==> config.mk <==
export PLATFORM = asap7
export DESIGN_NAME = alu_sequencer
export DESIGN_NICKNAME = d
export VERILOG_FILES = /design/src/rtl/alu_sequencer.sv
export SDC_FILE = /design/constraint.sdc
export NUM_CORES = 1
export LEC_CHECK = 0
export ABC_AREA = 1
export BUFFER_PORTS_ARGS = -buffer_cell BUFx2_ASAP7_75t_R
export CELL_PAD_IN_SITES_DETAIL_PLACEMENT = 0
export CELL_PAD_IN_SITES_GLOBAL_PLACEMENT = 1
export CORE_ASPECT_RATIO = 1.25
export CORE_MARGIN = 3
export CORE_UTILIZATION = 40
export CORNER = WC
export CTS_CLUSTER_SIZE = 8
export DETAILED_ROUTE_END_ITERATION = 10
export MAX_ROUTING_LAYER = M5
export PLACE_DENSITY = 0.94
export SLEW_MARGIN = 0
export SYNTH_ARGS = -nofsm -noshare
export SYNTH_HDL_FRONTEND = slang
export SYNTH_SLANG_ARGS = --single-unit
==> constraint.sdc <==
# times in ps, capacitances in fF
create_clock -name clk -period 900 [get_ports clk]
set_input_delay 90 -clock clk [delete_from_list [all_inputs] [get_ports clk]]
set_output_delay 90 -clock clk [all_outputs]
set_load 5 [all_outputs]
==> src/rtl/alu_sequencer.sv <==
// rtl/alu_sequencer.sv - multi-cycle ALU controller: fetch operands, iterate shifts, write back results and flags
//
// Ports:
//   clk, rst                      clock, asynchronous active-high reset
//   inst_valid/inst_ready/inst    instruction handshake; inst = {op[15:12], ra[11:9], rb[8:6], wb_b[5], -, count[3:0]}
//   rf_rd_addr_*/rf_rd_data_*     register-file read ports (combinational data)
//   rf_wr_en_*/addr_*/data_*      register-file write ports, driven during the write-back cycle
//   alu_inst/alu_a/alu_b/alu_*_in operands and flags presented to the ALU
//   alu_*_out                     ALU results, sampled once per execute cycle
//   flag_z/flag_n/flag_c          architectural status flags
//   busy, done                    busy outside IDLE; done pulses once after write-back
module alu_sequencer #(
    parameter int         REG_AW      = 3,
    parameter logic [2:0] ITER_PREFIX = 3'b100
) (
    input  logic              clk,
    input  logic              rst,
    input  logic              inst_valid,
    output logic              inst_ready,
    input  logic [15:0]       inst,
    output logic [REG_AW-1:0] rf_rd_addr_a,
    output logic [REG_AW-1:0] rf_rd_addr_b,
    input  logic [15:0]       rf_rd_data_a,
    input  logic [15:0]       rf_rd_data_b,
    output logic              rf_wr_en_a,
    output logic              rf_wr_en_b,
    output logic [REG_AW-1:0] rf_wr_addr_a,
    output logic [REG_AW-1:0] rf_wr_addr_b,
    output logic [15:0]       rf_wr_data_a,
    output logic [15:0]       rf_wr_data_b,
    output logic [15:0]       alu_inst,
    output logic [15:0]       alu_a,
    output logic [15:0]       alu_b,
    output logic              alu_z_in,
    output logic              alu_n_in,
    output logic              alu_c_in,
    input  logic [15:0]       alu_a_out,
    input  logic [15:0]       alu_b_out,
    input  logic              alu_z_out,
    input  logic              alu_n_out,
    input  logic              alu_c_out,
    output logic              flag_z,
    output logic              flag_n,
    output logic              flag_c,
    output logic              busy,
    output logic              done
);

    typedef enum logic [1:0] {
        S_IDLE = 2'd0,
        S_READ = 2'd1,
        S_EXEC = 2'd2,
        S_WB   = 2'd3
    } state_t;

    state_t            state_q;
    logic [15:0]       inst_q;
    logic [15:0]       op_a_q;
    logic [15:0]       op_b_q;
    logic [3:0]        cnt_q;
    logic              wz_q, wn_q, wc_q;
    logic              flag_z_q, flag_n_q, flag_c_q;
    logic              inst_ready_q;
    logic              busy_q;
    logic              done_q;
    logic              wr_en_a_q;
    logic              wr_en_b_q;

    logic [REG_AW-1:0] ra;
    logic [REG_AW-1:0] rb;
    logic              wb_b;
    logic              is_iter;
    logic [3:0]        cnt_d;
    logic              same_dest;

    assign ra        = REG_AW'(inst_q[11:9]);
    assign rb        = REG_AW'(inst_q[8:6]);
    assign wb_b      = inst_q[5];
    assign is_iter   = (inst_q[15:13] == ITER_PREFIX);
    // A zero shift count still performs one pass so every instruction touches the ALU.
    assign cnt_d     = !is_iter              ? 4'd1 :
                       (inst_q[3:0] == 4'd0) ? 4'd1 : inst_q[3:0];
    // Both writes to one register would collide; the B result takes priority.
    assign same_dest = wb_b && (ra == rb);

    always_ff @(posedge clk or posedge rst) begin
        if (rst) begin
            state_q      <= S_IDLE;
            inst_q       <= '0;
            op_a_q       <= '0;
            op_b_q       <= '0;
            cnt_q        <= '0;
            wz_q         <= 1'b0;
            wn_q         <= 1'b0;
            wc_q         <= 1'b0;
            flag_z_q     <= 1'b0;
            flag_n_q     <= 1'b0;
            flag_c_q     <= 1'b0;
            inst_ready_q <= 1'b1;
            busy_q       <= 1'b0;
            done_q       <= 1'b0;
            wr_en_a_q    <= 1'b0;
            wr_en_b_q    <= 1'b0;
        end else begin
            done_q <= 1'b0;
            case (state_q)
                S_IDLE: begin
                    if (inst_valid && inst_ready_q) begin
                        inst_q       <= inst;
                        inst_ready_q <= 1'b0;
                        busy_q       <= 1'b1;
                        state_q      <= S_READ;
                    end
                end
                S_READ: begin
                    op_a_q  <= rf_rd_data_a;
                    op_b_q  <= rf_rd_data_b;
                    cnt_q   <= cnt_d;
                    wz_q    <= flag_z_q;
                    wn_q    <= flag_n_q;
                    wc_q    <= flag_c_q;
                    state_q <= S_EXEC;
                end
                S_EXEC: begin
                    op_a_q <= alu_a_out;
                    op_b_q <= alu_b_out;
                    wz_q   <= alu_z_out;
                    wn_q   <= alu_n_out;
                    wc_q   <= alu_c_out;
                    cnt_q  <= cnt_q - 4'd1;
                    if (cnt_q == 4'd1) begin
                        // Enables are registered so they are high exactly during WB.
                        wr_en_a_q <= !same_dest;
                        wr_en_b_q <= wb_b;
                        state_q   <= S_WB;
                    end
                end
                S_WB: begin
                    wr_en_a_q    <= 1'b0;
                    wr_en_b_q    <= 1'b0;
                    flag_z_q     <= wz_q;
                    flag_n_q     <= wn_q;
                    flag_c_q     <= wc_q;
                    done_q       <= 1'b1;
                    inst_ready_q <= 1'b1;
                    busy_q       <= 1'b0;
                    state_q      <= S_IDLE;
                end
                default: begin
                    state_q <= S_IDLE;
                end
            endcase
        end
    end

    assign inst_ready   = inst_ready_q;
    assign busy         = busy_q;
    assign done         = done_q;

    assign rf_rd_addr_a = ra;
    assign rf_rd_addr_b = rb;

    assign rf_wr_en_a   = wr_en_a_q;
    assign rf_wr_en_b   = wr_en_b_q;
    assign rf_wr_addr_a = ra;
    assign rf_wr_addr_b = rb;
    assign rf_wr_data_a = op_a_q;
    assign rf_wr_data_b = op_b_q;

    assign alu_inst     = inst_q;
    assign alu_a        = op_a_q;
    assign alu_b        = op_b_q;
    assign alu_z_in     = wz_q;
    assign alu_n_in     = wn_q;
    assign alu_c_in     = wc_q;

    assign flag_z       = flag_z_q;
    assign flag_n       = flag_n_q;
    assign flag_c       = flag_c_q;

endmodule

======== Word-level counts from Yosys, hierarchy flattened ========
Cells that the tools add are included.
W data, S select, Z words.
storage, ports and cells
  output and inout bits ................... 103
  flip-flop bits (word level) ............. 65
cells by class
  muxes and demuxes ....................... 20
  reductions and logical operators ........ 12
  add/subtract/negate cells ............... 1
  equality and inequality tests ........... 8
operators by type and width
  cell                   number
  $pmux W16 S2           2
  $pmux W1 S2            7
  $mux W4                2
  $pmux W2 S4            1
  $pmux W4 S2            1
  $reduce_and A2 Y1      4
  $reduce_bool A2 Y1     3
  $mux W1                5
  $eq A2 B2 Y1 const B   2
  $eq A4 B1 Y1 const B   1
  $logic_not A4 Y1       1
  $mux W2                2
  $ne A2 B2 Y1 const B   2
  $sub A4 B1 Y4 const B  1
  $eq A3 B3 Y1           1
  $eq A3 B3 Y1 const B   1
  $eq A2 B1 Y1 const B   1
  $logic_and A1 B1 Y1    2
  $logic_not A2 Y1       1
  $logic_not A1 Y1       1

======== Logic depth before layout (Yosys ltp) ========
Gate-level depths: netlist of run 1.
  word-level depth ........................ 5
  depth in mapped cells ................... 7

======== Least setup slack after synthesis of run 1 ========
OpenSTA, ideal clock, no wires.
  path type ............................... flip-flop to flip-flop
  start point ............................. register state_q[1]
  end point ............................... register inst_q[3] (netlist: alu_inst[3])
  data arrival time ....................... 328.7 ps
  cell stages (with the launch flop) ...... 8
  slack ................................... 531.4 ps
  library setup time ...................... 39.8 ps
  period minus slack after synthesis ...... 368.6 ps
  buffers on the path ..................... 3
  cells stage by stage .................... DFFASRHQNx1 -> BUFx12f -> AND2x2 -> AND3x1 -> BUFx2 -> BUFx2 -> NAND2x1 -> OAI21x1
on the way
  longest elaborated chain between the ends .. 2
ends and longest elaborated chain
  element                      RTL line  text
  from (decl)                  56        state_t state_q;
  from (signal assigned)       88        state_q <= S_IDLE;
  from (signal assigned)       112       state_q <= S_READ;
  from (signal assigned)       122       state_q <= S_EXEC;
  $logic_not A2 Y1             106       case (state_q)
  $reduce_and A2 Y1 (no line)  -
  to (signal assigned)         109       inst_q <= inst;
  to (decl)                    57        logic [15:0] inst_q;
Every way passes these cells.
A chain may end at the register's enable or synchronous reset.

======== Worst setup path in the final report of run 1 ========
  start point ............................. register state_q[1]
  end point ............................... register inst_q[9] (netlist: alu_inst[9])
Same word-level chain as after synthesis.

==> results of run 1 <==
## worst min-delay path, cell delays in order
cell and delay, ps:
BUFx2 24, AOI22x1 14, OAI21x1 12
## power by group through the flow
stage | Clock [mW] | Combinational [mW] | Sequential (mW)
2_1_floorplan | 0 | 0.287 | 0.144
6_report | 0.0503 | 0.328 | 0.149
3_3_place_gp | 0 | 0.329 | 0.150
5_1_grt | 0.0533 | 0.345 | 0.152
3_5_place_dp | 0 | 0.333 | 0.151
4_1_cts | 0.0511 | 0.333 | 0.149
## registers in the layout (all words and copies together) (netlist names)
register,flops
alu_a,16
alu_b,16
alu_inst,16
cnt_q,4
state_q,2
alu_c_in,1
alu_n_in,1
alu_z_in,1
busy,1
done,1
flag_c,1
flag_n,1
flag_z,1
inst_ready,1
rf_wr_en_a,1
rf_wr_en_b,1
## worst paths after layout
kind / startpoint / end / slack, ps
worst max-delay path: state_q[1] / alu_inst[9] / 376
worst min-delay path: rf_rd_data_a[2] / alu_a[2] / 24
worst max register to register: state_q[1] / alu_inst[9] / 376
worst min register to register: alu_a[1] / alu_a[1] / 82
max in group asynchronous: rst / alu_b[8] / 668
min in group asynchronous: rst / alu_inst[9] / 37
## layer usage
metal  up-vias  wire length (um)
M5           0               114
M1        1458                 -
M6           0                 0
M4          83               261
M2        2057               586
M7           -                 0
M3         290               585
## through the flow
stage          worst slack, ps  area [um^2]  util [%]
2_1_floorplan              412         55.2         -
3_3_place_gp               390         66.6      52.6
3_5_place_dp               381         66.6      52.6
4_1_cts                    378         68.5      54.0
5_1_grt                    355         68.5      54.0
6_report                   376         68.5      54.0
## cell type report
class                      count  area, um^2
clock buffer                  14        1.75
clock inverter                 1      0.0729
fill                         653        58.3
inverter                      71        3.31
multi-input combinational    166        19.2
sequential                    65        24.6
tap                           92        2.68
tie                           65        2.84
timing repair buffer         191        13.9
## cell families after synthesis
group                  after synthesis
AO/OA/AOI/OAI                      109
XOR/XNOR                             2
buffers and inverters              131
flip-flops                          65
other                                1
AND/OR/NAND/NOR                     55
## cell usage in the layout (no fill, tap or decap), drive strengths merged
master / instances
NOR3: 4
AO21: 6
NOR2: 10
AOI22: 35
XNOR2: 2
OAI21: 60
TIEHI: 65
BUF: 205
AOI21: 8
OR3: 2
NAND2: 32
NAND3: 1
AND3: 1
DFFASRHQN: 65
AND2: 5
INV: 72
==> impl_metrics.csv, run 1 <==
group,metric,value,unit
yosys,ys_top_cells_by_count,"INVx1, DFFASRHQNx1, OAI21x1",
yosys,synth.area.top_cells,"DFFASRHQNx1, OAI21x1, AOI22x1",
critical_path,critPathRequiredTime,956,ps
placement,place_hpwl,1330,um
floorplanning,fp-row-count,46,
min_path,whs_path_depth,3,
timing,fmax,1910,MHz
power_and_ir_drop,ir_drop,2.68,mV
run,drv_cap,0,
yosys,synth-simple-area-share,10.2,%
yosys,synth_top_flop_cell,"DFFASRHQNx1",
power_and_ir_drop,clockPowerShare,9.5,%
timing,hold_viol,0,
critical_path,cp_top_family,"simple AND/OR/NAND/NOR gates",
drt,wl,1550,um
critical_path,start_kind,"flop",
floorplanning,die-area,305,um^2
critical_path,path_buf_inv,1,
grt,grt_pass1_wl,2250,um
cts,path_clk_slew,32,ps
grt,grt.total_usage,7.78,%
yosys,yosys.area.top_type,"DFFASRHQNx1",
yosys,synth_comb_area_leader,"compound AO/OA/AOI/OAI gates",
final_layout,antenna_cells,0,
grt,grt_use_m3,9.63,%
power_and_ir_drop,p_comb_share,62.2,%
timing,max_slew_margin,26.7,%
critical_path,path_class,"reg -> reg",
yosys,synth-seq-cells,65,
floorplanning,ios,189,
grt,m2_usage,12.9,%
min_path,min_path_type,"in -> reg",
timing,tightest_slew,235,ps
critical_path,worstPathArrival,580,ps
drt,first_pass_iters,4,
drt,via_per_inst,5.85,
final_layout,nets,655,
power_and_ir_drop,pwr-share-seq,28.3,%
yosys,syn_area_per_cell,0.144,um^2
final_layout,syn_to_final_growth,30.6,%
power_and_ir_drop,p_sw,0.276,mW
grt,grt_busiest_layer,"M2",
placement,gp_congestion,0.571,
timing,rsz0062_at_grt,"false",
critical_path,end_kind,"flop",
timing,drv_slew,0,
yosys,yosys.area.top_type_share,47.0,%
yosys,async_reset_ff_share,100,%
drt,vias,3888,
timing,setup_viol,0,
critical_path,critPathMaxFanout,18,
yosys,netlist_instances,363,
power_and_ir_drop,p_sw_share,52.3,%
critical_path,critPathSlowestCell,"DFFASRHQNx1",
timing,post-route-period-util,58.2,%
yosys,synth_cell_types,25,
yosys,synth_xor_area_share,0.612,%
power_and_ir_drop,p_per_area,7700,nW/um^2
yosys,yosysWarnings,1,
final_layout,layout-drive-gt1-share,38.7,%
cts,cts_max_level,3,
timing,finClkSkew,5.33,ps
status,outcome,"finished, final reports clean",
power_and_ir_drop,intPower,0.251,mW
cts,cts_setup_buffers,0,
cts,cts_buffers,9,
drt,drc_errors,0,
critical_path,crit_path_cell_trace,"AND2x2, AND3x1, BUFx3, NAND2x1, OAI21x1",
floorplanning,coreArea,127,um^2
cts,clockRootBuffer,"BUFx4",
placement,placed_cells,650,
power_and_ir_drop,p_leak,605,nW
floorplanning,die-height,18.8,um
critical_path,cp.depth,5,
yosys,yosysSeqAreaShare,47.0,%
final_layout,fin_cells,665,
cts,cts_tree,"built",
grt,grt_max_degree,41,
floorplanning,start_util,41.4,%
placement,io_buffers,188,
grt,grt_overflow,0,
timing,hold_ws,24.4,ps
grt,grt_pass1_vias,3793,
power_and_ir_drop,total_power,0.527,mW
yosys,syn-cell-area,52.4,um^2
floorplanning,die_w,16.2,um
drt,postRouteAntennaNets,0,
timing,tns,0,ps
yosys,synth.most_common_cell,"INVx1",
cts,cts_resized,0,
cts,numClockSinks,65,
cts,cts_hold_buf,0,
critical_path,slowest_delay,150,ps
cts,cts_max_path_buffers,2,
yosys,synth_compound_area_share,25.9,%
yosys,synthAdderAreaFrac,0,%
critical_path,reg2reg_depth,5,
cts,clk_latency,88,ps
drt,drt_iter0_markers,97,
grt,grt_util_m4,4.64,%
drt,avgRoutedWirePerCell,2.33,um
timing,min_period,524,ps
No activity file was read; power rests on OpenSTA's default activity.
==> run 2: changes to the inputs <==
--- a/config.mk
+++ b/config.mk
@@ -11,12 +11,12 @@
 export CELL_PAD_IN_SITES_GLOBAL_PLACEMENT = 1
 export CORE_ASPECT_RATIO = 1.25
 export CORE_MARGIN = 3
-export CORE_UTILIZATION = 40
+export CORE_UTILIZATION = 37
 export CORNER = WC
 export CTS_CLUSTER_SIZE = 8
 export DETAILED_ROUTE_END_ITERATION = 10
 export MAX_ROUTING_LAYER = M5
-export PLACE_DENSITY = 0.94
+export PLACE_DENSITY = 0.88
 export SLEW_MARGIN = 0
 export SYNTH_ARGS = -nofsm -noshare
 export SYNTH_HDL_FRONTEND = slang
==> constraint.sdc (replaced) <==
# times in ps, capacitances in fF
create_clock -name clk -period 505 [get_ports clk]
set_input_delay 50.5 -clock clk [delete_from_list [all_inputs] [get_ports clk]]
set_output_delay 50.5 -clock clk [all_outputs]
set_load 5 [all_outputs]
==> run 2 against run 1 <==
Compared with the run above: clock skew rose by 1.8 ps; critical path depth is 2 higher; sequential power increased by 77%; sequential cell count is the same; clock-buffer cell count down 2; clock power increased by 66%; utilization increased by 0.89 points; design area rose by 10%; routed wire length up 5.4%; non-clock buffer count is 89 higher; largest cell class unchanged; largest power group unchanged.
==> impl_metrics.csv, run 2 (same netlist as run 1, synthesis figures left out) <==
group,metric,value,unit
cts,cts_max_path_buffers,2,
critical_path,cp_top_family,"buffers and inverters",
timing,tns,0,ps
drt,drc_errors,0,
min_path,min_path_type,"in -> reg",
final_layout,nets,744,
cts,cts_setup_buffers,0,
cts,clk_latency,91,ps
final_layout,nFillCells,683,
final_layout,layout_common_cells,"BUFx2, INVx1, DFFASRHQNx1, TIEHIx1, OAI21x1",
drt,m4_length,280,um
power_and_ir_drop,p_leak,704,nW
placement,gp_congestion,0.600,
drt,drt_iter0_markers,82,
power_and_ir_drop,p_per_area,12900,nW/um^2
critical_path,critPathRequiredTime,561,ps
grt,grt.total_usage,7.87,%
critical_path,crit_path_cell_trace,"INVx2, NAND2x2, INVx3, BUFx5, AOI22x1, BUFx2, OAI21x1",
placement,io_buffers,188,
cts,cts_tree,"built",
final_layout,fin_cells,759,
final_layout,syn_to_final_growth,43.7,%
cts,cts_hold_buf,84,
critical_path,critPathSlowestCell,"DFFASRHQNx1",
grt,grt_overflow,0,
critical_path,crit_path_start,"state_q[1]",
timing,hold_ws,6.48,ps
floorplanning,die-height,19.3,um
drt,vias,4267,
grt,grt_pass1_vias,4277,
final_layout,layout-drive-gt1-share,47.1,%
run,drv_cap,0,
critical_path,end_kind,"flop",
power_and_ir_drop,total_power,0.973,mW
final_layout,antenna_cells,0,
timing,post-route-period-util,85.9,%
min_path,hp-start,"alu_b_out[10]",
placement,post_dp_cell_area,67.5,um^2
floorplanning,ios,189,
critical_path,start_kind,"flop",
drt,postRouteAntennaNets,0,
timing,max_slew_margin,49.2,%
grt,grt_max_degree,37,
cts,cts_buffers,9,
drt,via_per_inst,5.62,
timing,min_period,434,ps
placement,placed_cells,659,
floorplanning,start_util,38.2,%
timing,rsz0062_at_grt,"false",
floorplanning,die_w,16.6,um
drt,wl,1630,um
critical_path,critPathMaxFanout,13,
cts,cts_max_level,3,
drt,drt-m2-wl,583,um
final_layout,final_common_cell,"BUFx2",
placement,pre_cts_ws,103,ps
drt,first_pass_iters,4,
critical_path,path_buf_inv,4,
timing,setup_viol,0,
timing,finClkSkew,7.11,ps
timing,fmax,2310,MHz
drt,wl_m3,640,um
cts,path_clk_slew,34,ps
critical_path,r2r-start,"state_q[1]",
critical_path,slowest_delay,131,ps
cts,cts_resized,0,
cts,numClockSinks,65,
critical_path,path_class,"reg -> reg",
timing,tightest_slew,162,ps
drt,avgRoutedWirePerCell,2.15,um
floorplanning,fp-row-count,48,
floorplanning,die-area,321,um^2
final_layout,final_core_util,54.9,%
timing,setup_slack,71.3,ps
critical_path,worstPathArrival,490,ps
power_and_ir_drop,ir_drop,5.29,mV
status,outcome,"finished, final reports clean",
final_layout,stdcell_area,75.3,um^2
placement,place_hpwl,1360,um
timing,hold_viol,0,
floorplanning,coreArea,137,um^2
grt,grt_pass1_wl,2450,um
cts,clockRootBuffer,"BUFx4",
timing,drv_slew,0,
-- run 2: cell count changes in the layout (fill, tap and decap cells not counted), sizes merged --
cell	previous run	this run
BUF	205	292
INV	72	75
-- run 2: final timing paths --
| kind | endpoint | slack (ps) | cells past startpoint |
|---|---|---|---|
| min in group asynchronous | alu_b[8] | 12 | 3 |
| setup reg to reg | alu_b[9] | 71 | 7 |
| hold reg to reg | alu_a[9] | 81 | 1 |
| setup / recovery | alu_b[9] | 71 | 7 |
| hold / removal | alu_b[10] | 6 | 4 |
| max in group asynchronous | alu_b[6] | 325 | 4 |
-- run 2: layout make-up --
class,instances,area (um^2),area share [%]
multi-input combinational,166,19.2,25.5
sequential,65,24.6,32.7
clock buffer,12,1.37,1.82
clock inverter,4,0.306,0.407
tap,96,2.80,3.72
inverter,71,3.31,4.39
tie,65,2.84,3.78
timing repair buffer,280,20.8,27.6
-- run 2: report_power, final --
part / switching (mW) / total [mW] / internal [mW] / leakage [nW]
clock network: 0.0426 / 0.0835 / 0.0409 / 27.9
registers: 0.0555 / 0.264 / 0.209 / 152
logic: 0.407 / 0.625 / 0.218 / 525
-- run 2: worst register-to-register path, stage by stage (launching register included) --
cell and delay [ps]:
DFFASRHQNx1 131, INVx2 30, NAND2x2 41, INVx3 56, BUFx5 67, AOI22x1 29, BUFx2 34, OAI21x1 11
-- run 2: metal layers --
layer  global-route usage (%)  share of wire (%)  vias to the layer above
M1                          -                  -                     1637
M2                       12.1                 36                     2240
M3                       10.2                 39                      305
M4                       5.13                 17                       85
M5                       2.67                7.8                        0
M6                          -                  0                        0
M7                          -                  0                        -
==> run 3: changes to the inputs <==
--- a/config.mk
+++ b/config.mk
@@ -9,10 +9,11 @@
 export BUFFER_PORTS_ARGS = -buffer_cell BUFx2_ASAP7_75t_R
 export CELL_PAD_IN_SITES_DETAIL_PLACEMENT = 0
 export CELL_PAD_IN_SITES_GLOBAL_PLACEMENT = 1
-export CORE_ASPECT_RATIO = 1.25
+export CORE_ASPECT_RATIO = 0.9
 export CORE_MARGIN = 3
 export CORE_UTILIZATION = 37
 export CORNER = WC
+export CTS_CLUSTER_DIAMETER = 40
 export CTS_CLUSTER_SIZE = 8
 export DETAILED_ROUTE_END_ITERATION = 10
 export MAX_ROUTING_LAYER = M5
==> run 3 against run 2 <==
Compared with the run above: sequential share of layout area up 0.30 points; maximum frequency fell by 3.6%; utilization rose by 0.49 points; non-clock buffer count fell by 2; critical path type unchanged; largest cell class unchanged.
==> impl_metrics.csv, run 3 (same netlist as run 1, synthesis figures left out) <==
group,metric,value,unit
status,outcome,"finished, final reports clean",
min_path,min_path_type,"in -> reg",
cts,clockRootBuffer,"BUFx4",
floorplanning,die_w,18.5,um
final_layout,final_common_cell,"BUFx2",
floorplanning,die-area,321,um^2
grt,grt_pass1_wl,2490,um
power_and_ir_drop,clockPowerShare,9.0,%
cts,cts_buffers,9,
run,drv_cap,0,
drt,m4_length,315,um
timing,max_slew_margin,21.9,%
final_layout,layout-drive-gt1-share,46.9,%
final_layout,final_core_util,55.4,%
critical_path,worstPathArrival,504,ps
floorplanning,start_util,38.9,%
critical_path,critPathMaxFanout,12,
drt,vias,4301,
drt,wl_m3,618,um
timing,post-route-period-util,89.1,%
drt,drt-m2-wl,629,um
power_and_ir_drop,p_sw_share,51.7,%
cts,cts_hold_buf,83,
timing,drv_slew,0,
grt,grt_max_degree,53,
drt,drc_errors,0,
floorplanning,die-height,17.3,um
drt,first_pass_iters,3,
final_layout,nFillCells,686,
grt,grt.total_usage,8.14,%
power_and_ir_drop,p_sw,0.505,mW
power_and_ir_drop,intPower,0.472,mW
cts,cts_max_path_buffers,2,
power_and_ir_drop,p_comb_share,63.9,%
power_and_ir_drop,pwr-share-seq,27.1,%
floorplanning,fp-row-count,40,
floorplanning,ios,189,
grt,grt_overflow,0,
power_and_ir_drop,ir_drop,4.17,mV
final_layout,multi_input_area,19.2,um^2
critical_path,end_kind,"flop",
cts,cts_max_level,3,
drt,postRouteAntennaNets,0,
cts,cts_resized,0,
power_and_ir_drop,p_per_area,13100,nW/um^2
timing,tightest_slew,250,ps
placement,place_hpwl,1350,um
cts,cts_setup_buffers,0,
grt,grt_pass1_vias,4198,
timing,setup_viol,0,
critical_path,path_class,"reg -> reg",
drt,via_per_inst,5.80,
critical_path,r2r_slack,55,ps
placement,io_buffers,188,
cts,path_clk_slew,32,ps
placement,gp_congestion,0.579,
critical_path,start_kind,"flop",
timing,rsz0062_at_grt,"false",
final_layout,antenna_cells,0,
critical_path,critPathRequiredTime,559,ps
final_layout,syn_to_final_growth,42.4,%
power_and_ir_drop,p_leak,697,nW
timing,hold_viol,0,
timing,finClkSkew,6.87,ps
timing,fmax,2220,MHz
final_layout,fin_cells,741,
final_layout,layout_common_cells,"BUFx2, INVx1, DFFASRHQNx1, TIEHIx1, OAI21x1",
timing,min_period,450,ps
placement,placed_cells,642,
cts,cts_tree,"built",
cts,clk_latency,91,ps
timing,tns,0,ps
drt,drt_iter0_markers,85,
final_layout,nets,742,
cts,numClockSinks,65,
final_layout,seq_area,24.6,um^2
drt,wl,1670,um
floorplanning,coreArea,135,um^2
drt,avgRoutedWirePerCell,2.25,um
[run 3: worst paths after layout]
kind	start	to	cells after the start
hold / removal	alu_a_out[12]	alu_a[12]	4
min in group asynchronous	rst	alu_inst[8]	2
hold reg to reg	alu_a[1]	alu_a[1]	1
setup / recovery	state_q[1]	alu_b[3]	7
max in group asynchronous	rst	alu_inst[15]	3
setup reg to reg	state_q[1]	alu_b[3]	7
[run 3: final cells by class]
type                    count  area share (%)
clock buffers              15            2.27
multi-input cells         166            25.8
clock inverters             1           0.117
repair buffers            278            27.5
inverters                  71            4.44
flip-flops and latches     65            33.0
tie cells                  65            3.81
well taps                  80            3.13
[run 3: critical path: stages, from the launching register on]
cell         delay [ps]
DFFASRHQNx1         140
INVx2                31
NAND2x2              41
INVx3                56
BUFx2                67
AOI22x1              24
BUFx2                35
OAI21x1              12
[run 3: per-layer routing]
layer  part of all wire, %  vias to the layer above  global-route usage [%]
M1                       -                     1633                       -
M6                       0                        0                       -
M3                      37                      349                    9.75
M5                     6.2                        0                    2.53
M4                      19                       80                    5.60
M7                       0                        -                       -
M2                      38                     2239                    13.4
[run 3: power groups by stage]
stage	clock, mW	sequential [mW]	combinational (mW)
after detailed placement	0	0.269	0.597
after floorplan	0	0.256	0.511
final	0.0879	0.265	0.624
after global placement	0	0.267	0.592
after CTS	0.0895	0.266	0.632
after global routing	0.0932	0.271	0.659
[run 3: metrics by stage]
| step | hold slack, ps | cell area (um^2) | setup WS [ps] | total power [mW] |
|---|---|---|---|---|
| detailed placement | 82.1 | 66.8 | 89.9 | 0.866 |
| finish | 7.41 | 74.6 | 55.0 | 0.977 |
| floorplan | 55.4 | 55.2 | 56.5 | 0.767 |
| global route | 1.08 | 74.6 | 38.5 | 1.02 |
| CTS | 3.38 | 74.6 | 60.9 | 0.987 |
| global placement | 81.4 | 66.8 | 94.7 | 0.859 |
